<file path="config.mk">
export PLATFORM = asap7
export DESIGN_NAME = serial_word_deserializer
export DESIGN_NICKNAME = d
export VERILOG_FILES = /design/src/rtl/serial_link_pkg.sv /design/src/rtl/word_hold_reg.sv /design/src/rtl/serial_word_deserializer.sv
export SDC_FILE = /design/constraint.sdc
export NUM_CORES = 1
export LEC_CHECK = 0
export ABC_AREA = 1
export BUFFER_PORTS_ARGS = -buffer_cell BUFx2_ASAP7_75t_R
export CAP_MARGIN = 25
export CORE_MARGIN = 1
export CORE_UTILIZATION = 48
export CORNER = BC
export CTS_CLUSTER_DIAMETER = 40
export DETAILED_ROUTE_END_ITERATION = 10
export PLACE_DENSITY = 0.75
export RECOVER_POWER = 100
export SLEW_MARGIN = 20
export SYNTH_ARGS = -nofsm -noshare
export SYNTH_HDL_FRONTEND = slang
export SYNTH_HIERARCHICAL = 1
export SYNTH_MINIMUM_KEEP_SIZE = 0
export SYNTH_SLANG_ARGS = --single-unit
</file>
<file path="constraint.sdc">
# times in ps, capacitances in fF
create_clock -name clk -period 155 [get_ports clk]
set_input_delay 31 -clock clk [delete_from_list [all_inputs] [get_ports clk]]
set_output_delay 31 -clock clk [all_outputs]
set_load 1 [all_outputs]
</file>
<file path="src/rtl/serial_link_pkg.sv">
// Shared definitions for the 4-bit serial link (PISO transmitter / deserializer).
package serial_link_pkg;

   localparam int DEFAULT_WORD_WIDTH = 4;

   typedef enum logic {
      HUNT  = 1'b0,
      SHIFT = 1'b1
   } state_t;

endpackage : serial_link_pkg

</file>
<file path="src/rtl/word_hold_reg.sv">
// One-entry valid/ready holding register. A load is accepted when the slot is
// empty or drains in the same cycle; otherwise the incoming word is dropped and
// reported on drop for the caller's sticky overrun flag.
module word_hold_reg #(
   parameter int WIDTH = 4
) (
   input  logic             clk,
   input  logic             rst_n,
   input  logic             load,
   input  logic [WIDTH-1:0] load_data,
   input  logic             ready,
   output logic [WIDTH-1:0] data,
   output logic             valid,
   output logic             drop
);

   logic accept;

   // Slot can take a word if empty or being consumed this cycle.
   always_comb begin
      accept = !valid || ready;
      drop   = load && !accept;
   end

   // Load on accept, otherwise clear valid after a transfer; data holds while stalled.
   always_ff @(posedge clk or negedge rst_n) begin
      if (!rst_n) begin
         data  <= '0;
         valid <= 1'b0;
      end else if (load && accept) begin
         data  <= load_data;
         valid <= 1'b1;
      end else if (valid && ready) begin
         valid <= 1'b0;
      end
   end

endmodule : word_hold_reg

</file>
<file path="src/rtl/serial_word_deserializer.sv">
// Receive stage of the serial link: assembles MSB-first bits sampled on bit_en
// into WIDTH-bit words, aligned by sync, and hands them to a 1-entry output
// register. Reports framing faults (sync mid-word) and overruns.
module serial_word_deserializer
   import serial_link_pkg::*;
#(
   parameter int WIDTH      = DEFAULT_WORD_WIDTH,
   parameter bit CONTINUOUS = 1'b1
) (
   input  logic             clk,
   input  logic             rst_n,
   input  logic             serial_in,
   input  logic             bit_en,
   input  logic             sync,
   output logic [WIDTH-1:0] out_data,
   output logic             out_valid,
   input  logic             out_ready,
   output logic             overrun,
   input  logic             clr_overrun,
   output logic             frame_err,
   output logic             busy
);

   localparam int             CW   = $clog2(WIDTH);
   localparam logic [CW-1:0]  LAST = CW'(WIDTH - 1);

   state_t           state_q, state_d;
   logic [CW-1:0]    cnt_q, cnt_d;
   logic [WIDTH-1:0] asm_q, asm_d, shifted;
   logic             frame_err_d;
   logic             word_done;
   logic             drop;

   // Word as it would look with the current bit shifted in.
   assign shifted = {asm_q[WIDTH-2:0], serial_in};

   // State, bit counter, assembly register and registered flags.
   always_ff @(posedge clk or negedge rst_n) begin
      if (!rst_n) begin
         state_q   <= HUNT;
         cnt_q     <= '0;
         asm_q     <= '0;
         frame_err <= 1'b0;
         overrun   <= 1'b0;
      end else begin
         state_q   <= state_d;
         cnt_q     <= cnt_d;
         asm_q     <= asm_d;
         frame_err <= frame_err_d;
         // A drop in the same cycle as a clear keeps the flag set.
         if (drop)
            overrun <= 1'b1;
         else if (clr_overrun)
            overrun <= 1'b0;
      end
   end

   // Next-state: hunt for sync, then shift bits and detect word end / resync.
   always_comb begin
      state_d     = state_q;
      cnt_d       = cnt_q;
      asm_d       = asm_q;
      frame_err_d = 1'b0;
      word_done   = 1'b0;
      case (state_q)
         HUNT: begin
            if (bit_en && sync) begin
               state_d = SHIFT;
               asm_d   = shifted;
               cnt_d   = CW'(1);
            end
         end
         SHIFT: begin
            if (bit_en) begin
               if (sync && cnt_q != '0) begin
                  // Resync mid-word: throw away the partial word, restart at this MSB.
                  frame_err_d = 1'b1;
                  asm_d       = {{(WIDTH-1){1'b0}}, serial_in};
                  cnt_d       = CW'(1);
               end else begin
                  asm_d = shifted;
                  if (cnt_q == LAST) begin
                     word_done = 1'b1;
                     cnt_d     = '0;
                     if (!CONTINUOUS)
                        state_d = HUNT;
                  end else begin
                     cnt_d = cnt_q + 1'b1;
                  end
               end
            end
         end
         default: state_d = HUNT;
      endcase
   end

   // Busy only while a partial word is pending (not at a word boundary).
   always_comb begin
      busy = (state_q == SHIFT) && (cnt_q != '0);
   end

   word_hold_reg #(.WIDTH(WIDTH)) u_hold (
      .clk       (clk),
      .rst_n     (rst_n),
      .load      (word_done),
      .load_data (shifted),
      .ready     (out_ready),
      .data      (out_data),
      .valid     (out_valid),
      .drop      (drop)
   );

endmodule : serial_word_deserializer
</file>
==> flow_metrics.tcl, run 1 <==
set metrics [dict create \
    worstMarginPinSlew_ps 47.4 \
    tritoncts_clock_tree "done" \
    clock_skews_ps 1.88 \
    synthesis.instances 74 \
    cts-root-buf "BUFx2" \
    synth_common_cells "NAND2x1, INVx1, DFFASRHQNx1, OAI21x1" \
    criticalPathCategory "flip-flop to flip-flop" \
    max_cap_viol_count 0 \
    grt-ovfl-total 0 \
    outcome "finished, violations left" \
    dieHeight_um 6.54 \
    length_of_routed_wiring_on_m2_um 71 \
    critPathMaxStageDelay_ps 44 \
    holdPathEnd "u_hold/data[0]" \
    critical_path.endpoint_type "flip-flop" \
    synthFlopType "DFFASRHQNx1" \
    worst_r2r_startpoint "state_q" \
    multi_input_gate_area_um2 3.94 \
    initialDrtViolationCount 7 \
    route.detailed.drc 0 \
    finish.net_count 123 \
    regToRegSetupSlack_ps -0.1 \
    hold_viol 0 \
    cts_htree_levels 1 \
    rsz0062_at_grt "true" \
    critPathTopFamily "simple AND/OR/NAND/NOR gates" \
    drt_pre_antenna_iters 2 \
    crit_required_ps 174 \
    clock-sinks 13 \
    hold_path_depth 3 \
    die_w_um 6.54 \
    max_freq_mhz 6450 \
    synth-seq-area-share_pct 49.8 \
    wire_length_of_the_first_global_routing_pass_um 275 \
    critical_path.n_buffers_inverters 3 \
    route.vias.total 696 \
    setup_tns_after_final_layout_ps -0.126 \
    layout-drive-gt1-share_pct 32.2 \
    area_growth_pct 38.3 \
    post_drt_wl_per_cell_um 1.12 \
    gp_routability_congestion 0.471 \
    m3_wirelength_um 75 \
    number_of_global_route_vias_before_repair 680 \
    min_clock_period_post_route_ps 155 \
    via_per_inst 4.73 \
    most_repeated_library_cell_on_the_critical_path "BUFx3" \
    startpoint_type "flip-flop" \
    place_area_um2 12.8 \
    power.leakage_nw 6.56 \
    place.detailed.hpwl_um 127 \
    crit_arrival_ps 174 \
    worst_vdd_drop_v 0.00675 \
    ys_async_sr_fraction_pct 100 \
    synth_largest_area_cell "DFFASRHQNx1" \
    num_antenna_cells 0 \
    design.core.area_um2 19.4 \
    synth-seq-cells 13 \
    pin_count 15 \
    power_density_mw_per_mm2 24900 \
    synth.yosys.warnings 33 \
    violations_in_the_final_reports "negative setup slack" \
    synthMostInstantiatedCell "NAND2x1" \
    final.fill_count 114 \
    hold_class "input port to flip-flop" \
    rows 16 \
    critical_path.slowest_cell "DFFASRHQNx1" \
    timing.slew.headroom_pct 85.2 \
    portBuffers 14 \
    final_cell_area_um2 13.7 \
    post-route-util_pct 70.7 \
    full_die_area_um2 42.8 \
    grt_start_max_net_pins 14 \
    critical_path.cell_chain "BUFx3 > INVx4 > AND4x2 > BUFx3 > AND3x1 > AO21x1" \
    postRouteAntennaNets 0 \
    slew_violations 0 \
    p_total_mw 0.341 \
    path_max_fanout 5 \
    beginning_of_the_worst_hold_path "serial_in" \
    reg2reg_depth 6 \
    dpl_worst_slack_ps 7.70 \
    initial_core_util_pct 51.1 \
    synthTopCellsByArea "DFFASRHQNx1, NAND2x1, OAI21x1" \
    worst_slack_ps -0.126 \
    finalWirelength_um 165 \
    synthDistinctLibCells 13 \
    avgSynthCellArea_um2 0.134 \
    detailroute.wirelength.m4_um 9 \
    clk_pin_slew_worst_paths_ps 18 \
    fin_crit_sh_pct 100 \
    setup-violations-final 1 \
    worst_case_clock_buffer_depth 2 \
    clk_latency_ps 31 \
    worstReg2RegEnd "overrun" \
    seqCellArea_um2 4.93 \
    synth_largest_type_area_fraction_pct 49.8 \
    grt_usage_pct 5.31 \
    netlist_area_um2 9.90 \
    tritoncts.num_buffers 3 \
]
-- worst max path at each step --
stage	start	to	slack, ps	cells after the start
detailed placement	state_q	overrun	8	5
floorplan	state_q	u_hold/data[0]	-2	6
global route	state_q	u_hold/data[2]	-5	7
CTS	cnt_q[0]	busy	0.6	3
finish	state_q	overrun	-0.1	6
global placement	state_q	overrun	8	5
-- registers in the layout, summed over array words and instances (netlist names) --
signal        cells
u_hold/data       4
u_hold/valid      1
cnt_q             2
asm_q             3
state_q           1
overrun           1
frame_err         1
-- cells in the final DEF, fill, tap and decap left out --
| cell | synthesis | layout |
|---|---|---|
| NAND2x1 | 20 | 20 |
| BUFx2 | 0 | 19 |
| INVx1 | 14 | 13 |
| DFFASRHQNx1 | 13 | 13 |
| TIEHIx1 | 2 | 13 |
| BUFx3 | 0 | 11 |
| OAI21x1 | 7 | 7 |
| INVx2 | 3 | 4 |
| AOI21x1 | 4 | 4 |
| AO21x1 | 4 | 4 |
| INVx4 | 2 | 2 |
| AND3x1 | 2 | 2 |
| NOR2x1 | 1 | 1 |
| AND4x2 | 0 | 1 |
| AOI211x1 | 1 | 1 |
-- worst register-to-register path, stage delays in order, from the launching register on --
cell         delay [ps]
DFFASRHQNx1          44
BUFx3                18
INVx4                 7
AND4x2               29
BUFx3                16
AND3x1               18
AO21x1               12
-- per-layer routing --
layer | GRT usage [%] | up-vias | share of wire (%)
M7 | 0 | - | 0
M4 | 2.20 | 12 | 5.5
M1 | - | 290 | -
M3 | 9.65 | 22 | 45
M5 | 3.28 | 0 | 4.8
M2 | 11.1 | 372 | 43
M6 | 0 | 0 | 0
-- per-stage QoR --
step           instances  hold slack [ps]
4_1_cts              143             1.30
2_1_floorplan         85             14.1
5_1_grt              147             8.30
6_report             147             10.5
3_5_place_dp         136             35.6
3_3_place_gp         136             35.5
-- power breakdown --
part           total, mW  switching [mW]  internal, mW  leakage [nW]
registers          0.139         0.00990         0.129          1.43
logic              0.126          0.0689        0.0575          4.95
clock network     0.0759          0.0416        0.0343         0.174
-- layout make-up --
type	count	share of cell area, %
Tap cell	32	6.82
Multi-Input combinational cell	40	28.8
Timing Repair Buffer	26	15.0
Tie cell	13	4.15
Sequential cell	13	36.0
Clock buffer	4	2.13
Inverter	19	7.14
-- what timing repair did --
item / in CTS / in global routing
gates resized for setup: 0 / 1
endpoints found under the hold margin: 0 / 1
hold buffers: 0 / 1
setup buffers: 3 / 3
setup endpoints to repair: 1 / 6
-- kinds of logic (layout without fill, tap and decap cells) --
group / Yosys count / count (layout) / synth area share (%)
AO/OA/AOI/OAI: 16 / 16 / 18.3
buffers and inverters: 19 / 49 / 9.72
flip-flops: 13 / 13 / 49.8
other: 2 / 13 / 0.884
AND/OR/NAND/NOR: 24 / 24 / 21.4
(Power assumes the default switching activity.)
==> run 2: changes to the inputs <==
==> constraint.sdc (replaced) <==
# times in ps, capacitances in fF
create_clock -name clk -period 155 [get_ports clk]
set_input_delay 7.75 -clock clk [delete_from_list [all_inputs] [get_ports clk]]
set_output_delay 7.75 -clock clk [all_outputs]
set_load 1 [all_outputs]
==> flow_metrics.tcl, run 2 (synthesis gave the netlist of run 1 again) <==
set metrics [dict create \
    outcome "finished, violations left" \
    violations_in_the_final_reports "negative hold slack" \
    area_growth_pct 38.4 \
    rsz0062_at_grt "false" \
    via_per_inst 4.72 \
    initialDrtViolationCount 10 \
    crit_arrival_ps 175 \
    num_antenna_cells 0 \
    drt_pre_antenna_iters 2 \
    max_flop_register "u_hold/data" \
    final_common_cell "BUFx2" \
    critical_path.n_buffers_inverters 2 \
    path_max_fanout 4 \
    grt_start_max_net_pins 14 \
    post-route-util_pct 70.8 \
    number_of_global_route_vias_before_repair 687 \
    tritoncts.num_buffers 3 \
    finish.net_count 124 \
    min_clock_period_post_route_ps 147 \
    wire_length_of_the_first_global_routing_pass_um 283 \
    critPathTopFamily "simple AND/OR/NAND/NOR gates" \
    setup_tns_after_final_layout_ps 0 \
    power_density_mw_per_mm2 24400 \
    layout_common_cells "BUFx2, NAND2x1, INVx1, DFFASRHQNx1, TIEHIx1" \
    slew_violations 0 \
    dpl_worst_slack_ps 7.67 \
    portBuffers 14 \
    setup-violations-final 0 \
    worst_vdd_drop_v 0.00538 \
    critical_path.endpoint_type "flip-flop" \
    grt-ovfl-total 0 \
    hold_viol 4 \
    largestRegisters "u_hold/data: 4 flops, asm_q: 3 flops, cnt_q: 2 flops" \
    fin_crit_sh_pct 95.1 \
    crit_required_ps 183 \
    grt_usage_pct 5.27 \
    place.detailed.hpwl_um 130 \
    place_area_um2 12.7 \
    cts-root-buf "BUFx2" \
    final_cell_area_um2 13.7 \
    clock-sinks 13 \
    post_drt_wl_per_cell_um 1.12 \
    rows 16 \
    timing.slew.headroom_pct 85.7 \
    startpoint_type "flip-flop" \
    clk_latency_ps 30 \
    clk_pin_slew_worst_paths_ps 19 \
    worst_slack_ps 7.55 \
    initial_core_util_pct 51.1 \
    clock_skews_ps 0.674 \
    layout-drive-gt1-share_pct 32.8 \
    final_hold_slack_ps -0.993 \
    critical_path.slowest_cell "DFFASRHQNx1" \
    die_w_um 6.54 \
    criticalPathCategory "flip-flop to flip-flop" \
    gp_routability_congestion 0.471 \
    pin_count 15 \
    cts_htree_levels 1 \
    design.core.area_um2 19.4 \
    power.leakage_nw 6.45 \
    critical_path.cell_chain "INVx4 > AND4x2 > BUFx6f > OAI21x1 > NAND2x1 > NAND2x1" \
    critPathMaxStageDelay_ps 52 \
    postRouteAntennaNets 0 \
    route.detailed.drc 0 \
    full_die_area_um2 42.8 \
    max_freq_mhz 6780 \
    tritoncts_clock_tree "done" \
    hold_class "input port to flip-flop" \
    largest_register_ff_count 4 \
    worstMarginPinSlew_ps 45.6 \
    worst_case_clock_buffer_depth 2 \
    max_cap_viol_count 0 \
    finalWirelength_um 166 \
    route.vias.total 699 \
    dieHeight_um 6.54 \
    most_repeated_library_cell_on_the_critical_path "NAND2x1" \
]
-- run 2: per-layer routing --
metal | vias to the layer above | GRT usage (%) | wire length, um
M1 | 292 | - | -
M2 | 366 | 11.7 | 69
M3 | 31 | 9.95 | 78
M4 | 10 | 2.00 | 11
M5 | 0 | 2.15 | 7
M6 | 0 | 0 | 0
M7 | - | 0 | 0
-- run 2: tightest hold or removal path: cells and delay by family --
family        cells  cell delay, ps
buf+inv           2              24
simple gates      2              12
-- run 2: stage by stage --
stage                     power, mW  std cells
after floorplan               0.218         85
after global placement        0.257        135
after detailed placement      0.259        135
after CTS                     0.336        146
after global routing          0.347        148
final                         0.335        148
-- run 2: final cells by class --
type | instances | area, um^2
clock buffer | 4 | 0.292
fill | 123 | 5.66
inverter | 19 | 0.977
multi-input combinational | 40 | 3.94
sequential | 13 | 4.93
tap | 32 | 0.933
tie | 13 | 0.569
timing repair buffer | 27 | 2.07
-- run 2: worst paths after layout --
check,start,end,slack (ps),depth (start not counted)
worst max-delay path,state_q,u_hold/data[3],8,6
worst min-delay path,serial_in,u_hold/data[0],-1,4
worst max register to register,state_q,u_hold/data[3],8,6
worst min register to register,asm_q[0],asm_q[0],38,1
max in group asynchronous,rst_n,cnt_q[1],143,3
min in group asynchronous,rst_n,u_hold/data[3],-0.03,3
-- run 2: what timing repair did --
| item | 4_1_cts | 5_1_grt |
|---|---|---|
| endpoints found under the setup margin | 0 | 1 |
| hold buffers | 7 | 0 |
| gates resized for setup | 0 | 1 |
| setup buffers | 0 | 2 |
| endpoints found under the hold margin | 21 | 0 |
-- run 2: where the power goes --
group	leakage [nW]	switching [mW]	internal (mW)
clock	0.174	0.0408	0.0343
sequential	1.43	0.0110	0.129
combinational	4.84	0.0670	0.0523
total	6.45	0.119	0.216
==> run 3: changes to the inputs <==
--- a/config.mk
+++ b/config.mk
@@ -5,15 +5,15 @@
 export SDC_FILE = /design/constraint.sdc
 export NUM_CORES = 1
 export LEC_CHECK = 0
-export ABC_AREA = 1
+export ABC_AREA = 0
 export BUFFER_PORTS_ARGS = -buffer_cell BUFx2_ASAP7_75t_R
-export CAP_MARGIN = 25
+export CAP_MARGIN = 5
 export CORE_MARGIN = 1
-export CORE_UTILIZATION = 48
+export CORE_UTILIZATION = 47
 export CORNER = BC
 export CTS_CLUSTER_DIAMETER = 40
 export DETAILED_ROUTE_END_ITERATION = 10
-export PLACE_DENSITY = 0.75
+export PLACE_DENSITY = 0.74
 export RECOVER_POWER = 100
 export SLEW_MARGIN = 20
 export SYNTH_ARGS = -nofsm -noshare
==> flow_metrics.tcl, run 3 <==
set metrics [dict create \
    outcome "finished, final reports clean" \
    route.vias.total 653 \
    final_cell_area_um2 12.4 \
    cts-root-buf "BUFx2" \
    layout-drive-gt1-share_pct 43.0 \
    route.detailed.drc 0 \
    synth_largest_type_area_fraction_pct 53.7 \
    crit_arrival_ps 165 \
    grt_start_max_net_pins 14 \
    max_cap_viol_count 0 \
    clk_pin_slew_worst_paths_ps 17 \
    avgSynthCellArea_um2 0.144 \
    synthDistinctLibCells 18 \
    clock_skews_ps 1.95 \
    hold_class "input port to flip-flop" \
    ctsResizeCount 0 \
    largestRegisters "u_hold/data: 4 flops, asm_q: 3 flops, cnt_q: 2 flops" \
    num_antenna_cells 0 \
    number_of_global_route_vias_before_repair 669 \
    gp_routability_congestion 0.475 \
    timing.slew.headroom_pct 86.2 \
    synthMostInstantiatedCell "INVx1" \
    cts_htree_levels 1 \
    synth-seq-cells 13 \
    post_drt_wl_per_cell_um 1.12 \
    power_density_mw_per_mm2 27300 \
    worst_vdd_drop_v 0.00881 \
    synthFlopType "DFFASRHQNx1" \
    post-cts-setup-buffer-count 0 \
    layoutNonFillerInstCount 132 \
    full_die_area_um2 41.2 \
    finalWirelength_um 148 \
    tritoncts_clock_tree "done" \
    synth-seq-area-share_pct 53.7 \
    power.leakage_nw 5.63 \
    clock-sinks 13 \
    portBuffers 14 \
    p_total_mw 0.338 \
    dieHeight_um 6.42 \
    final.fill_count 107 \
    worst_slack_ps 6.84 \
    die_w_um 6.42 \
    design.core.area_um2 18.9 \
    max_freq_mhz 6750 \
    via_per_inst 4.95 \
    critPathMaxStageDelay_ps 46 \
    ys_async_sr_fraction_pct 100 \
    rsz0062_at_grt "false" \
    critical_path.slowest_cell "DFFASRHQNx1" \
    post-place-cells 123 \
    synthesis.instances 64 \
    clk_latency_ps 30 \
    cts_hold_buffers 5 \
    setup_tns_after_final_layout_ps 0 \
    setup-violations-final 0 \
    grt_usage_pct 5.21 \
    synth_largest_area_cell "DFFASRHQNx1" \
    path_max_fanout 7 \
    final_hold_slack_ps 0.734 \
    place_area_um2 11.8 \
    pin_count 15 \
    finish.net_count 108 \
    grt-ovfl-total 0 \
    slew_violations 0 \
    min_clock_period_post_route_ps 148 \
    startpoint_type "flip-flop" \
    fin_crit_sh_pct 95.6 \
    criticalPathCategory "flip-flop to flip-flop" \
    max_flop_register "u_hold/data" \
    tritoncts.num_buffers 3 \
    largest_register_ff_count 4 \
    worst_case_clock_buffer_depth 2 \
    dpl_worst_slack_ps 9.16 \
    synth.yosys.warnings 33 \
    netlist_area_um2 9.19 \
    worstMarginPinSlew_ps 44.2 \
    initial_core_util_pct 48.6 \
    final_common_cell "BUFx2" \
    post-route-util_pct 65.7 \
    multi_input_gate_area_um2 3.32 \
    crit_required_ps 172 \
    rows 16 \
    hold_viol 0 \
    critical_path.cell_chain "NOR2x1 > AND3x1 > AND2x4 > OA211x2 > AO21x2" \
    critical_path.endpoint_type "flip-flop" \
    synth_common_cells "INVx1, DFFASRHQNx1, AO21x2, OA211x2, AND2x2" \
    layout_common_cells "BUFx2, INVx1, DFFASRHQNx1, TIEHIx1, OA211x2" \
    drt_pre_antenna_iters 2 \
    area_growth_pct 35.1 \
    wire_length_of_the_first_global_routing_pass_um 266 \
    synthTopCellsByArea "DFFASRHQNx1, INVx1, OA211x2" \
    initialDrtViolationCount 12 \
    postRouteAntennaNets 0 \
    place.detailed.hpwl_um 119 \
    seqCellArea_um2 4.93 \
]
-- run 3: changes by cell type after synthesis, sizes merged, moves of 2 or more --
cell | before | now
NAND2 | 20 | 2
OA211 | 0 | 5
OAI21 | 7 | 2
AND2 | 0 | 4
AO21 | 4 | 8
INV | 19 | 16
AO32 | 0 | 2
-- run 3: critical path: cells and delay by family (launching register included) --
| family | cells | cell delay, ps |
|---|---|---|
| compound gates | 2 | 32 |
| flops | 1 | 46 |
| simple gates | 3 | 56 |
-- run 3: final timing paths --
| path | slack [ps] | cells after the start | start | endpoint |
|---|---|---|---|---|
| min reg2reg | 40 | 1 | asm_q[0] | asm_q[0] |
| max reg2reg | 7 | 5 | state_q | u_hold/data[1] |
| max | 7 | 5 | state_q | u_hold/data[1] |
| min in group asynchronous | 1 | 3 | rst_n | u_hold/data[3] |
| max in group asynchronous | 143 | 3 | rst_n | overrun |
| min | 0.7 | 2 | bit_en | state_q |
-- run 3: layer usage --
metal	track usage (%)	wire (um)	share of wire (%)	up-vias
M1	-	-	-	264
M2	9.48	51	34	343
M4	1.82	9	6.1	17
M6	0	0	0	0
M5	3.21	9	6.1	0
M3	11.0	78	53	29
M7	0	0	0	-
-- run 3: cells by family after synthesis --
family | synth area share (%)
buffers and inverters | 9.68
other | 0.952
DFF | 53.7
AOI/OAI and AO/OA | 23.7
and+or+nand+nor | 12.1
-- run 3: report_power, final --
group	switching (mW)	internal, mW	total (mW)	leakage (nW)
registers	0.0125	0.140	0.152	1.46
clock network	0.0398	0.0343	0.0740	0.174
logic	0.0512	0.0608	0.112	4.00
-- run 3: final cells by class --
class	count	share of cell area, %
clock buffers	4	2.35
inverters	16	5.99
multi-input cells	32	26.8
repair buffers	22	13.0
well taps	32	7.52
tie cells	13	4.58
flip-flops and latches	13	39.7
